## src/rtl/p4_router_ingress_drr_sched.sv

```systemverilog
// Packet-granular deficit-round-robin scheduler for the P4 router ingress merge.
// Optional per-port packet counters are built when P4_ROUTER_ING_SCHED_STATS_EN is defined.
module p4_router_ingress_drr_sched #(
  parameter int NUM_PORTS     = 4,
  parameter int QUANTUM_WIDTH = 16,
  parameter int DEFICIT_WIDTH = 20
) (
  input  logic                               clk_ifc,
  input  logic                               areset_ifc,
  input  logic                               enable,
  input  logic [NUM_PORTS-1:0]               port_req,
  input  logic [NUM_PORTS*QUANTUM_WIDTH-1:0] quantum,
  input  logic                               beat_valid,
  input  logic                               beat_last,
  output logic [NUM_PORTS-1:0]               grant,
  output logic                               grant_valid,
  output logic [$clog2(NUM_PORTS)-1:0]       grant_index,
  output logic                               proto_err,
  output logic [NUM_PORTS*32-1:0]            pkt_count
);

  localparam int IW = $clog2(NUM_PORTS);
  localparam int QW = QUANTUM_WIDTH;
  localparam int DW = DEFICIT_WIDTH;
  localparam logic signed [DW-1:0] D_MAX = {1'b0, {(DW-1){1'b1}}};
  localparam logic signed [DW-1:0] D_MIN = {1'b1, {(DW-1){1'b0}}};

  typedef enum logic {SELECT, PKT} state_t;

  state_t               state, state_nxt;
  logic signed [DW-1:0] d [NUM_PORTS];
  logic signed [DW-1:0] d_nxt [NUM_PORTS];
  logic [IW-1:0]        ptr, ptr_nxt;
  logic [IW-1:0]        cur_nxt;
  logic [IW-1:0]        sel, sel_idx;
  logic                 new_visit, nv_nxt;
  logic                 found;
  logic                 gv_nxt, perr_nxt;
  logic [NUM_PORTS-1:0] grant_nxt;
  logic signed [DW-1:0] dsel, dbeat;

  function automatic logic signed [DW-1:0] sat_add(input logic signed [DW-1:0] a,
                                                   input logic [QW-1:0] q);
    logic signed [DW:0] s;
    s = $signed({a[DW-1], a}) + $signed({{(DW+1-QW){1'b0}}, q});
    if (s[DW] != s[DW-1]) return D_MAX;
    return s[DW-1:0];
  endfunction

  function automatic logic signed [DW-1:0] sat_dec(input logic signed [DW-1:0] a);
    if (a == D_MIN) return D_MIN;
    return a - {{(DW-1){1'b0}}, 1'b1};
  endfunction

  function automatic logic is_pos(input logic signed [DW-1:0] a);
    return !a[DW-1] && (a != '0);
  endfunction

  function automatic logic [IW-1:0] next_port(input logic [IW-1:0] i);
    if (int'(i) == NUM_PORTS - 1) return '0;
    return i + 1'b1;
  endfunction

  always_comb begin
    state_nxt = state;
    d_nxt     = d;
    ptr_nxt   = ptr;
    nv_nxt    = new_visit;
    cur_nxt   = grant_index;
    gv_nxt    = grant_valid;
    perr_nxt  = proto_err;
    found     = 1'b0;
    sel       = '0;
    sel_idx   = '0;
    dsel      = '0;
    dbeat     = '0;
    case (state)
      SELECT: begin
        // A beat with no grant is a protocol violation and is never charged.
        if (beat_valid) perr_nxt = 1'b1;
        if (enable) begin
          for (int k = 0; k < NUM_PORTS; k++) begin
            sel_idx = IW'((int'(ptr) + k) % NUM_PORTS);
            if (!found) begin
              if (port_req[sel_idx]) begin
                found = 1'b1;
                sel   = sel_idx;
              end else begin
                d_nxt[sel_idx] = '0;
              end
            end
          end
          if (found) begin
            dsel       = new_visit ? sat_add(d[sel], quantum[sel*QW +: QW]) : d[sel];
            d_nxt[sel] = dsel;
            if (is_pos(dsel)) begin
              state_nxt = PKT;
              gv_nxt    = 1'b1;
              cur_nxt   = sel;
            end else begin
              ptr_nxt = next_port(sel);
              nv_nxt  = 1'b1;
            end
          end else begin
            d_nxt = d;
          end
        end
      end
      PKT: begin
        if (beat_valid) begin
          dbeat              = sat_dec(d[grant_index]);
          d_nxt[grant_index] = dbeat;
          if (beat_last) begin
            state_nxt = SELECT;
            gv_nxt    = 1'b0;
            if (is_pos(dbeat)) begin
              ptr_nxt = grant_index;
              nv_nxt  = 1'b0;
            end else begin
              ptr_nxt = next_port(grant_index);
              nv_nxt  = 1'b1;
            end
          end
        end
      end
      default: state_nxt = SELECT;
    endcase
    grant_nxt = '0;
    if (gv_nxt) grant_nxt[cur_nxt] = 1'b1;
  end

  always_ff @(posedge clk_ifc or posedge areset_ifc) begin
    if (areset_ifc) begin
      state       <= SELECT;
      ptr         <= '0;
      new_visit   <= 1'b1;
      grant_index <= '0;
      grant_valid <= 1'b0;
      grant       <= '0;
      proto_err   <= 1'b0;
      for (int i = 0; i < NUM_PORTS; i++) d[i] <= '0;
    end else begin
      state       <= state_nxt;
      ptr         <= ptr_nxt;
      new_visit   <= nv_nxt;
      grant_index <= cur_nxt;
      grant_valid <= gv_nxt;
      grant       <= grant_nxt;
      proto_err   <= perr_nxt;
      d           <= d_nxt;
    end
  end

`ifdef P4_ROUTER_ING_SCHED_STATS_EN
  logic [31:0] cnt [NUM_PORTS];

  always_ff @(posedge clk_ifc or posedge areset_ifc) begin
    if (areset_ifc) begin
      for (int i = 0; i < NUM_PORTS; i++) cnt[i] <= '0;
    end else if (beat_valid && beat_last) begin
      for (int i = 0; i < NUM_PORTS; i++)
        if (grant[i]) cnt[i] <= cnt[i] + 32'd1;
    end
  end

  for (genvar g = 0; g < NUM_PORTS; g++) begin : g_cnt
    assign pkt_count[g*32 +: 32] = cnt[g];
  end
`else
  assign pkt_count = '0;
`endif

endmodule

```

## config.mk

```make
export PLATFORM = ihp-sg13g2
export DESIGN_NAME = p4_router_ingress_drr_sched
export DESIGN_NICKNAME = d
export VERILOG_FILES = /design/src/rtl/p4_router_ingress_drr_sched.sv
export SDC_FILE = /design/constraint.sdc
export NUM_CORES = 1
export LEC_CHECK = 0
export BUFFER_PORTS_ARGS = -buffer_cell sg13g2_buf_1
export CORE_UTILIZATION = 40
export DETAILED_ROUTE_END_ITERATION = 7
export PLACE_DENSITY_LB_ADDON = 0.25
export SYNTH_ARGS = -nofsm -noshare
export SYNTH_HDL_FRONTEND = slang
export SYNTH_SLANG_ARGS = --single-unit
export TNS_END_PERCENT = 100
```

## constraint.sdc

```tcl
create_clock -name clk_ifc -period 5.2 [get_ports clk_ifc]
set_input_delay 0 -clock clk_ifc [delete_from_list [all_inputs] [get_ports clk_ifc]]
set_output_delay 0 -clock clk_ifc [all_outputs]
set_load 0.1 [all_outputs]
```

==> results of run 1 <==
timing repair:
item	in CTS	in global routing
hold endpoints to repair	4	0
hold buffers	4	0
setup endpoints to repair	0	0
power by group through the flow:
stage               clock network [mW]  logic (mW)  registers [mW]
detailed placement                   0        2.79            1.48
CTS                              0.703        2.80            1.47
global route                     0.731        3.08            1.49
global placement                     0        2.79            1.48
floorplan                            0        2.19            1.48
finish                           0.694        2.86            1.47
sequential cells by signal, indices dropped and copies added, names as in the netlist:
signal,count
d,80
grant,4
grant_index,2
grant_valid,1
new_visit,1
proto_err,1
ptr,2
state,1
synthesized netlist by cell type, types with 9 or more instances:
library cell,n,share of area (%)
a21o_1,23,1.7
dfrbpq_1,92,26
o21ai_1,153,8.1
xnor2_1,13,1.1
and3_1,14,1.0
nand2_1,138,5.9
inv_1,44,1.4
a221oi_1,17,1.4
a21oi_1,83,4.4
nor2_1,50,2.1
buf_2,19,1.0
xor2_1,16,1.4
and2_1,20,1.1
mux4_1,57,13
nand4_1,14,0.89
buf_8,12,1.7
or2_1,20,1.1
nand2b_1,13,0.69
a22oi_1,73,4.6
nor2b_1,9,0.48
buf_1,206,8.8
mux2_1,13,1.4
buf_4,12,1.0
nor3_1,23,1.2
nand3_1,79,4.2
worst paths after layout:
check,startpoint,end,slack [ps]
max in group asynchronous,areset_ifc,d[40],3620
hold reg to reg,proto_err,proto_err,280
hold / removal,port_req[1],grant_index[0],110
min in group asynchronous,areset_ifc,proto_err,270
setup reg to reg,ptr[1],grant[2],560
setup / recovery,ptr[1],grant[2],560
logic make-up after synthesis:
kind of cell | Yosys count | synth area share, %
and+or+nand+nor | 417 | 21.6
muxes | 70 | 14.1
xor gates and xnor gates | 29 | 2.47
other | 1 | 0.0426
AOI/OAI and AO/OA | 351 | 20.6
DFF | 92 | 26.5
buffers and inverters | 297 | 14.7
cell type report:
cell class              instances  area share, %
tie cells                     128           5.17
clock buffers                  17           4.17
clock inverters                 4          0.121
repair buffers                200           8.35
inverters                      45           1.37
multi-input cells             867           55.7
flip-flops and latches         92           25.1
critical path: cells and delay by family (launching register included):
kind / cells / cell delay [ps]
AO/OA/AOI/OAI: 7 / 1810
AND/OR/NAND/NOR: 7 / 1360
buffers and inverters: 3 / 690
multiplexers: 2 / 430
flip-flops: 1 / 200
cell usage in the layout (no fill, tap or decap), drive strengths merged, types with 17 or more instances in the layout:
cell	count
a22oi	73
and2	20
inv	49
buf	213
a21o	23
dfrbpq	92
o21ai	153
nor3	23
a221oi	17
mux4	57
or2	20
nand2	140
nor2	51
nand3	79
a21oi	85
tielo	128
layer usage:
layer	routed length [um]	vias to the layer above	part of all wire, %	track usage, %
Metal5	27	-	0.057	0
Metal4	2750	8	5.8	0.255
Metal3	22200	404	47	17.7
Metal2	22200	4572	47	24.4
Metal1	-	4539	-	-
==> results by group, run 1 <==
Status
  • Status: finished with violations
  • Violated checks: max-fanout violations

Cells and area
  • Filler cells: 2612
  • Share of cells above drive strength 1: 2.59%
  • Fin util: 42.8%
  • ANT cells: 0
  • Fin nets: 1424
  • Fin cells: 1353
  • Multi-input gate area: 0.0100 mm^2
  • Fin area: 0.0180 mm^2
  • Area Growth Syn to Fin: 5.47%
  • Seq. cell area: 0.00451 mm^2

Clock network
  • CTS resizes: 0
  • Setup repair bufs after CTS: 0
  • Htree depth: 4
  • Max Root-Sink Buffers: 2
  • CTS buffer count: 17
  • Sink Count: 92
  • Clk root buf: buf_8
  • CTS tree: done
  • Clock-pin transition on the worst setup and hold timing paths: 30 ps
  • Worst-Skew Late Latency: 310 ps

Placement
  • Placed Instances: 1328
  • Number of port buffers: 80
  • Post-DP HPWL: 37.5 mm
  • Place WS: 588 ps
  • Gpl congestion: 0.545
  • Placement Cell Area: 0.0171 mm^2

Routing
  • Via count: 9523
  • Residual DRC: 0
  • DR vias/cell: 7.04
  • Wire length per cell: 34.8 um
  • Detailed Routing Iterations Pass 1: 4
  • Total wire length: 47.1 mm
  • Starting DRT DRC Count: 659
  • DRT antenna net count: 0

Logic synthesis
  • Syn Inst Count: 1257
  • Ys Warns: 1
  • Netlist cell types: 39
  • Yosys reg bits: 92
  • Sequential share of the synthesized area: 26.5%
  • Most used DFF post-synth: dfrbpq_1
  • Mapped Area: 0.0170 mm^2
  • Syn_area_per_cell: 13.6 um^2

Power
  • Gate power share: 57.0%
  • Pwr/cell area: 280 mW/mm^2
  • Switching power share of the total: 44.9%
  • Int Power: 2.77 mW
  • Design Power: 5.03 mW
  • Psw: 2.26 mW
  • Leak Pwr: 1580 nW
  • Clock power share: 13.8%
  • Worst-case vdd ir drop: 15.9 mV
  • Sequential share of power: 29.2%

STA
  • Pins over their fanout limit: 1
  • Worst hold margin: 108 ps
  • Fmax: 216 MHz
  • RSZ-0062 raised after global routing: false
  • Setup violators final: 0
  • Worst Skew: 13.1 ps
  • Setup WS post-layout: 562 ps
  • Hold Fails Final Rpt: 0
  • Fin crit period: 4640 ps
  • Slew at the pin closest to its max-slew limit: 751 ps
  • Max-slew violations: 0
  • Part of the cycle the worst path needs: 89.2%
  • Max_slew headroom: 70.0%
  • Setup TNS: 0 ps

GRT
  • First-pass GRT wire length: 69.3 mm
  • Largest net degree at the start of global routing: 17
  • GR Overflow Total: 0
  • Initial antenna violation count: 0
  • Gr usage total: 10.4%
  • Vias in the first global route: 9434

Critical path
  • Worst r2r path cells: 19
  • Largest stage delay on the critical path: 580 ps
  • CP endpoint kind: flip-flop
  • Critical path fanouts, max: 8
  • CP arrival: 4820 ps
  • Worst Setup Start Kind: flip-flop
  • Slowest CP cell: a22oi_1
  • CP Cell Sequence: buf_1, a21oi_1, o21ai_1, a22oi_1, buf_2, buf_1, mux4_1, or2_1, a21o_1, nand3_1, and4_1, nand4_1, o21ai_1, a22oi_1, nor4_2, nand4_1, nor4_2, a21oi_2, mux2_1
  • WP data required: 5380 ps
  • Crit Path Class: flip-flop to flip-flop

Job
  • Max_cap viols: 0

Floorplan
  • Die Height: 241 um
  • Die width: 241 um
  • Well Taps: 0
  • Io pins: 209
  • Core area: 0.0420 mm^2
  • # rows: 54
  • Initial Util: 40.5%
  • Die area: 0.0583 mm^2

Min path
  • HP Class: input port to flip-flop
  • Worst hold stages: 4
No activity file was read; power rests on OpenSTA's default activity.
==> inputs of run 2 (changes only) <==
CORE_UTILIZATION = 32   (was 40)
==> results by group, run 2 (synthesized netlist as in run 1, its figures left out) <==
Cells and area
  • Area Growth Syn to Fin: 5.49%
  • Fin nets: 1426
  • Register with the most flip-flops: d
  • Multi-input gate area: 0.0100 mm^2
  • Commonest non-fill, non-tap cell in the layout: buf_1
  • Commonest non-fill, non-tap cells in the layout: 195 x buf_1, 153 x o21ai_1, 138 x nand2_1, 128 x tielo, 92 x dfrbpq_1
  • ANT cells: 0
  • Filler cells: 3465
  • Max reg flops: 80
  • Fin cells: 1355
  • Seq. cell area: 0.00451 mm^2
  • Largest regs: d x80, grant x4
  • Share of cells above drive strength 1: 2.44%
  • Fin util: 34.4%

Status
  • Violated checks: max-fanout violations
  • Status: finished with violations

STA
  • Worst Skew: 17.8 ps
  • Slew at the pin closest to its max-slew limit: 743 ps
  • Setup WS post-layout: 556 ps
  • Worst hold margin: 30.7 ps
  • Setup violators final: 0
  • RSZ-0062 raised after global routing: false
  • Hold Fails Final Rpt: 0
  • Fmax: 215 MHz
  • Max-slew violations: 0
  • Part of the cycle the worst path needs: 89.3%
  • Fin crit period: 4640 ps
  • Max_slew headroom: 70.4%
  • Pins over their fanout limit: 1
  • Setup TNS: 0 ps

Power
  • Worst-case vdd ir drop: 3.62 mV
  • Gate power share: 56.9%
  • Int Power: 2.77 mW
  • Leak Pwr: 2210 nW
  • Sequential share of power: 29.1%
  • Clock power share: 13.9%
  • Psw: 2.29 mW
  • Pwr/cell area: 282 mW/mm^2
  • Switching power share of the total: 45.2%

Routing
  • DRT antenna net count: 0
  • Total wire length: 47.5 mm
  • Starting DRT DRC Count: 631
  • Detailed Routing Iterations Pass 1: 5
  • DR vias/cell: 6.90
  • Wire length on Metal3: 23.2 mm
  • Via count: 9345
  • WL Metal2: 21.7 mm
  • Metal4 WL: 2.50 mm
  • Residual DRC: 0
  • Wire length per cell: 35.1 um

Placement
  • Gpl congestion: 0.517
  • Placed Instances: 1332
  • Post-DP HPWL: 38.2 mm
  • Place WS: 585 ps
  • Number of port buffers: 80

Clock network
  • Worst-Skew Late Latency: 310 ps
  • Htree depth: 4
  • Clock-pin transition on the worst setup and hold timing paths: 30 ps
  • Sink Count: 92
  • CTS tree: done
  • CTS resizes: 0
  • Setup repair bufs after CTS: 0
  • Max Root-Sink Buffers: 2
  • CTS buffer count: 17
  • Post-CTS Hold Fix Bufs: 2
  • Clk root buf: buf_8

Critical path
  • Worst Setup Start Kind: flip-flop
  • WP data required: 5390 ps
  • Critical path fanouts, max: 8
  • Crit Path Class: flip-flop to flip-flop
  • CP endpoint kind: flip-flop
  • CP arrival: 4830 ps

Floorplan
  • Well Taps: 0
  • Initial Util: 32.6%
  • Io pins: 209
  • Die area: 0.0706 mm^2
  • Die Height: 266 um
  • Die width: 266 um
  • # rows: 60
  • Core area: 0.0523 mm^2

Min path
  • HP Class: input port to flip-flop

Job
  • Max_cap viols: 0

GRT
  • Initial antenna violation count: 0
  • Vias in the first global route: 9317
  • GR Overflow Total: 0
  • First-pass GRT wire length: 68.9 mm
  • Largest net degree at the start of global routing: 17
  • Gr usage total: 8.54%
==> run 2: cell count changes in the layout (fill, tap and decap cells not counted) <==
cell,before,now
buf_1,189,195
buf_2,7,3
buf_4,0,2
dlygate4sd3_1,4,2
==> run 2: area by class of cell <==
type	count	share of cell area (%)
Tie cell	128	5.17
Sequential cell	92	25.1
Timing Repair Buffer	202	8.37
Multi-Input combinational cell	867	55.7
Clock buffer	17	4.17
Inverter	45	1.37
Clock inverter	4	0.121
==> run 2: worst max-delay path, cell delays in order (launching register included) <==
cell	delay, ps
dfrbpq_1	210
buf_1	150
a21oi_1	110
o21ai_1	70
a22oi_1	440
buf_1	340
buf_1	230
mux4_1	280
nor2_2	150
nor2_1	70
and3_1	100
o21ai_1	130
nand4_1	270
o21ai_1	410
a22oi_1	330
nor4_2	190
nand4_1	270
nor4_2	320
a21oi_2	270
mux2_1	180
==> run 2: path summary, 6_finish.rpt <==
kind | cells after the start | startpoint | end | slack [ps]
hold reg to reg | 1 | proto_err | proto_err | 290
hold / removal | 3 | enable | d[53] | 30
setup reg to reg | 19 | ptr[1] | grant[2] | 560
setup / recovery | 19 | ptr[1] | grant[2] | 560
min in group asynchronous | 2 | areset_ifc | proto_err | 90
max in group asynchronous | 6 | areset_ifc | d[65] | 4130
==> run 2: power by group through the flow <==
stage | Combinational [mW] | Sequential [mW] | Clock (mW)
CTS | 2.83 | 1.47 | 0.710
global route | 3.10 | 1.50 | 0.742
detailed placement | 2.81 | 1.48 | 0
floorplan | 2.19 | 1.48 | 0
global placement | 2.81 | 1.48 | 0
finish | 2.88 | 1.47 | 0.704
==> run 2: through the flow <==
step / power, mW / area (um^2)
2_1_floorplan: 3.67 / 18000
3_3_place_gp: 4.30 / 17200
3_5_place_dp: 4.30 / 17200
4_1_cts: 5.01 / 18000
5_1_grt: 5.34 / 18000
6_report: 5.06 / 18000
==> run 2: layer usage <==
layer   global-route usage (%)  part of all wire (%)  vias to the layer above
Metal5                  0.0592                  0.31                        -
Metal4                   0.207                   5.3                       13
Metal1                       -                     -                     4553
Metal2                    18.8                    46                     4431
Metal3                    15.3                    49                      348
==> inputs of run 3 (changes only) <==
CORE_MARGIN = 20   (was default)
clock period = 5.7 ns   (was 5.2 ns; I/O delays follow)
==> results by group, run 3 (synthesized netlist as in run 1, its figures left out) <==
Cells and area
  • Max reg flops: 80
  • Register with the most flip-flops: d
  • Largest regs: d x80, grant x4
  • Commonest non-fill, non-tap cells in the layout: 185 x buf_1, 153 x o21ai_1, 138 x nand2_1, 128 x tielo, 92 x dfrbpq_1
  • Seq. cell area: 0.00451 mm^2
  • Multi-input gate area: 0.0100 mm^2
  • Fin area: 0.0179 mm^2
  • Commonest non-fill, non-tap cell in the layout: buf_1
  • Fin nets: 1415
  • Filler cells: 3489
  • Fin cells: 1344
  • Share of cells above drive strength 1: 2.38%
  • ANT cells: 0
  • Area Growth Syn to Fin: 4.95%

Critical path
  • Worst Setup Start Kind: flip-flop
  • Critical path fanouts, max: 8
  • WP buf/inv: 4
  • Worst r2r path cells: 20
  • Crit path capture: grant[1]
  • CP Cell Sequence: buf_1, a21oi_1, o21ai_1, a22oi_1, buf_2, buf_1, mux4_1, buf_1, nor2_1, nor2_1, and3_1, o21ai_1, nand4_1, o21ai_1, a22oi_1, nor4_2, nand4_1, nor4_2, a21oi_2, mux2_1
  • CP arrival: 4920 ps
  • Largest stage delay on the critical path: 510 ps
  • CP endpoint kind: flip-flop
  • Slowest CP cell: a22oi_1
  • WP depth: 20
  • CP top delay family: compound AO/OA/AOI/OAI gates
  • FF-to-FF Start: ptr[1]
  • WP data required: 5890 ps
  • Setup slack, reg-to-reg: 970 ps
  • Crit path from: ptr[1]
  • Worst R2R End: grant[1]
  • Crit Path Class: flip-flop to flip-flop

Clock network
  • Clock-pin transition on the worst setup and hold timing paths: 30 ps
  • CTS tree: done
  • Clk root buf: buf_8
  • Max Root-Sink Buffers: 2
  • Setup repair bufs after CTS: 0
  • Htree depth: 4
  • Sink Count: 92
  • Worst-Skew Late Latency: 300 ps
  • CTS buffer count: 17

STA
  • RSZ-0062 raised after global routing: false
  • Pins over their fanout limit: 1
  • Part of the cycle the worst path needs: 83.1%
  • Max-slew violations: 0
  • Worst hold margin: 40.6 ps
  • Worst Skew: 4.11 ps
  • Hold Fails Final Rpt: 0
  • Setup violators final: 0
  • Slew at the pin closest to its max-slew limit: 727 ps
  • Max_slew headroom: 71.0%
  • Fmax: 211 MHz
  • Fin crit period: 4730 ps
  • Setup TNS: 0 ps

Placement
  • Number of port buffers: 80
  • Placement Cell Area: 0.0171 mm^2
  • Gpl congestion: 0.530
  • Post-DP HPWL: 38.2 mm
  • Placed Instances: 1321

Routing
  • Residual DRC: 0
  • Detailed Routing Iterations Pass 1: 7
  • Wire length per cell: 35.1 um
  • Total wire length: 47.2 mm
  • DRT antenna net count: 0
  • Via count: 9163
  • WL Metal2: 22.5 mm
  • Wire length on Metal3: 23.1 mm
  • Metal4 WL: 1.53 mm
  • Starting DRT DRC Count: 549
  • DR vias/cell: 6.82
  • Highest metal used: Metal5

Power
  • Pwr/cell area: 257 mW/mm^2
  • Leak Pwr: 2200 nW
  • Design Power: 4.60 mW
  • Worst-case vdd ir drop: 6.49 mV

Floorplan
  • Die width: 271 um
  • Die Height: 271 um
  • Io pins: 209
  • # rows: 60
  • Die area: 0.0733 mm^2
  • Initial Util: 32.6%
  • Well Taps: 0
  • Core area: 0.0523 mm^2

GRT
  • Largest net degree at the start of global routing: 17
  • GR Overflow Total: 0
  • First-pass GRT wire length: 69.5 mm
  • Initial antenna violation count: 0
  • Gr usage total: 8.32%
  • Vias in the first global route: 9197

Min path
  • HP Class: input port to flip-flop
  • Hold path startpoint: enable

Status
  • Violated checks: max-fanout violations
  • Status: finished with violations

Job
  • Max_cap viols: 0
[run 3: cell types whose count changed in the layout (fill, tap and decap cells not counted)]
cell   previous run  this run
buf_1           195       185
buf_4             2         0
buf_2             3         4
[run 3: what timing repair did]
action,CTS,global route
resized for setup,0,0
hold buffers,2,0
hold endpoints to repair,2,0
[run 3: area by class of cell]
| cell class | count | share of cell area (%) |
|---|---|---|
| Inverter | 45 | 1.38 |
| Clock buffer | 17 | 4.19 |
| Timing Repair Buffer | 191 | 7.89 |
| Clock inverter | 4 | 0.122 |
| Sequential cell | 92 | 25.2 |
| Tie cell | 128 | 5.20 |
| Multi-Input combinational cell | 867 | 56.0 |
[run 3: how the worst min path moves through the flow]
| stage | depth (start not counted) | slack, ps | end |
|---|---|---|---|
| after floorplan | 2 | 170 | state |
| final | 3 | 40 | d[33] |
| after global placement | 3 | 260 | state |
| after CTS | 3 | 20 | d[33] |
| after detailed placement | 3 | 270 | state |
| after global routing | 3 | 20 | d[73] |
[run 3: per-stage QoR]
stage	util [%]	setup slack [ps]
floorplan	-	2470
global placement	32.7	1190
detailed placement	32.7	1100
CTS	34.2	1070
global route	34.2	577
finish	34.2	965
[run 3: worst register-to-register path: stages (launching register included)]
cell and delay, ps:
dfrbpq_1 200, buf_1 150, a21oi_1 110, o21ai_1 80, a22oi_1 510, buf_2 310
buf_1 230, mux4_1 250, buf_1 150, nor2_1 140, nor2_1 80, and3_1 100
o21ai_1 120, nand4_1 280, o21ai_1 380, a22oi_1 310, nor4_2 180, nand4_1 230
nor4_2 330, a21oi_2 280, mux2_1 190
[run 3: layer usage]
layer,track usage (%),vias up
Metal4,0.0532,9
Metal1,-,4527
Metal5,0,-
Metal2,18.8,4358
Metal3,14.8,269
[run 3: power by group]
group / total (mW) / internal, mW / switching (mW)
Clock: 0.646 / 0.423 / 0.222
Combinational: 2.61 / 0.901 / 1.71
Sequential: 1.34 / 1.19 / 0.150
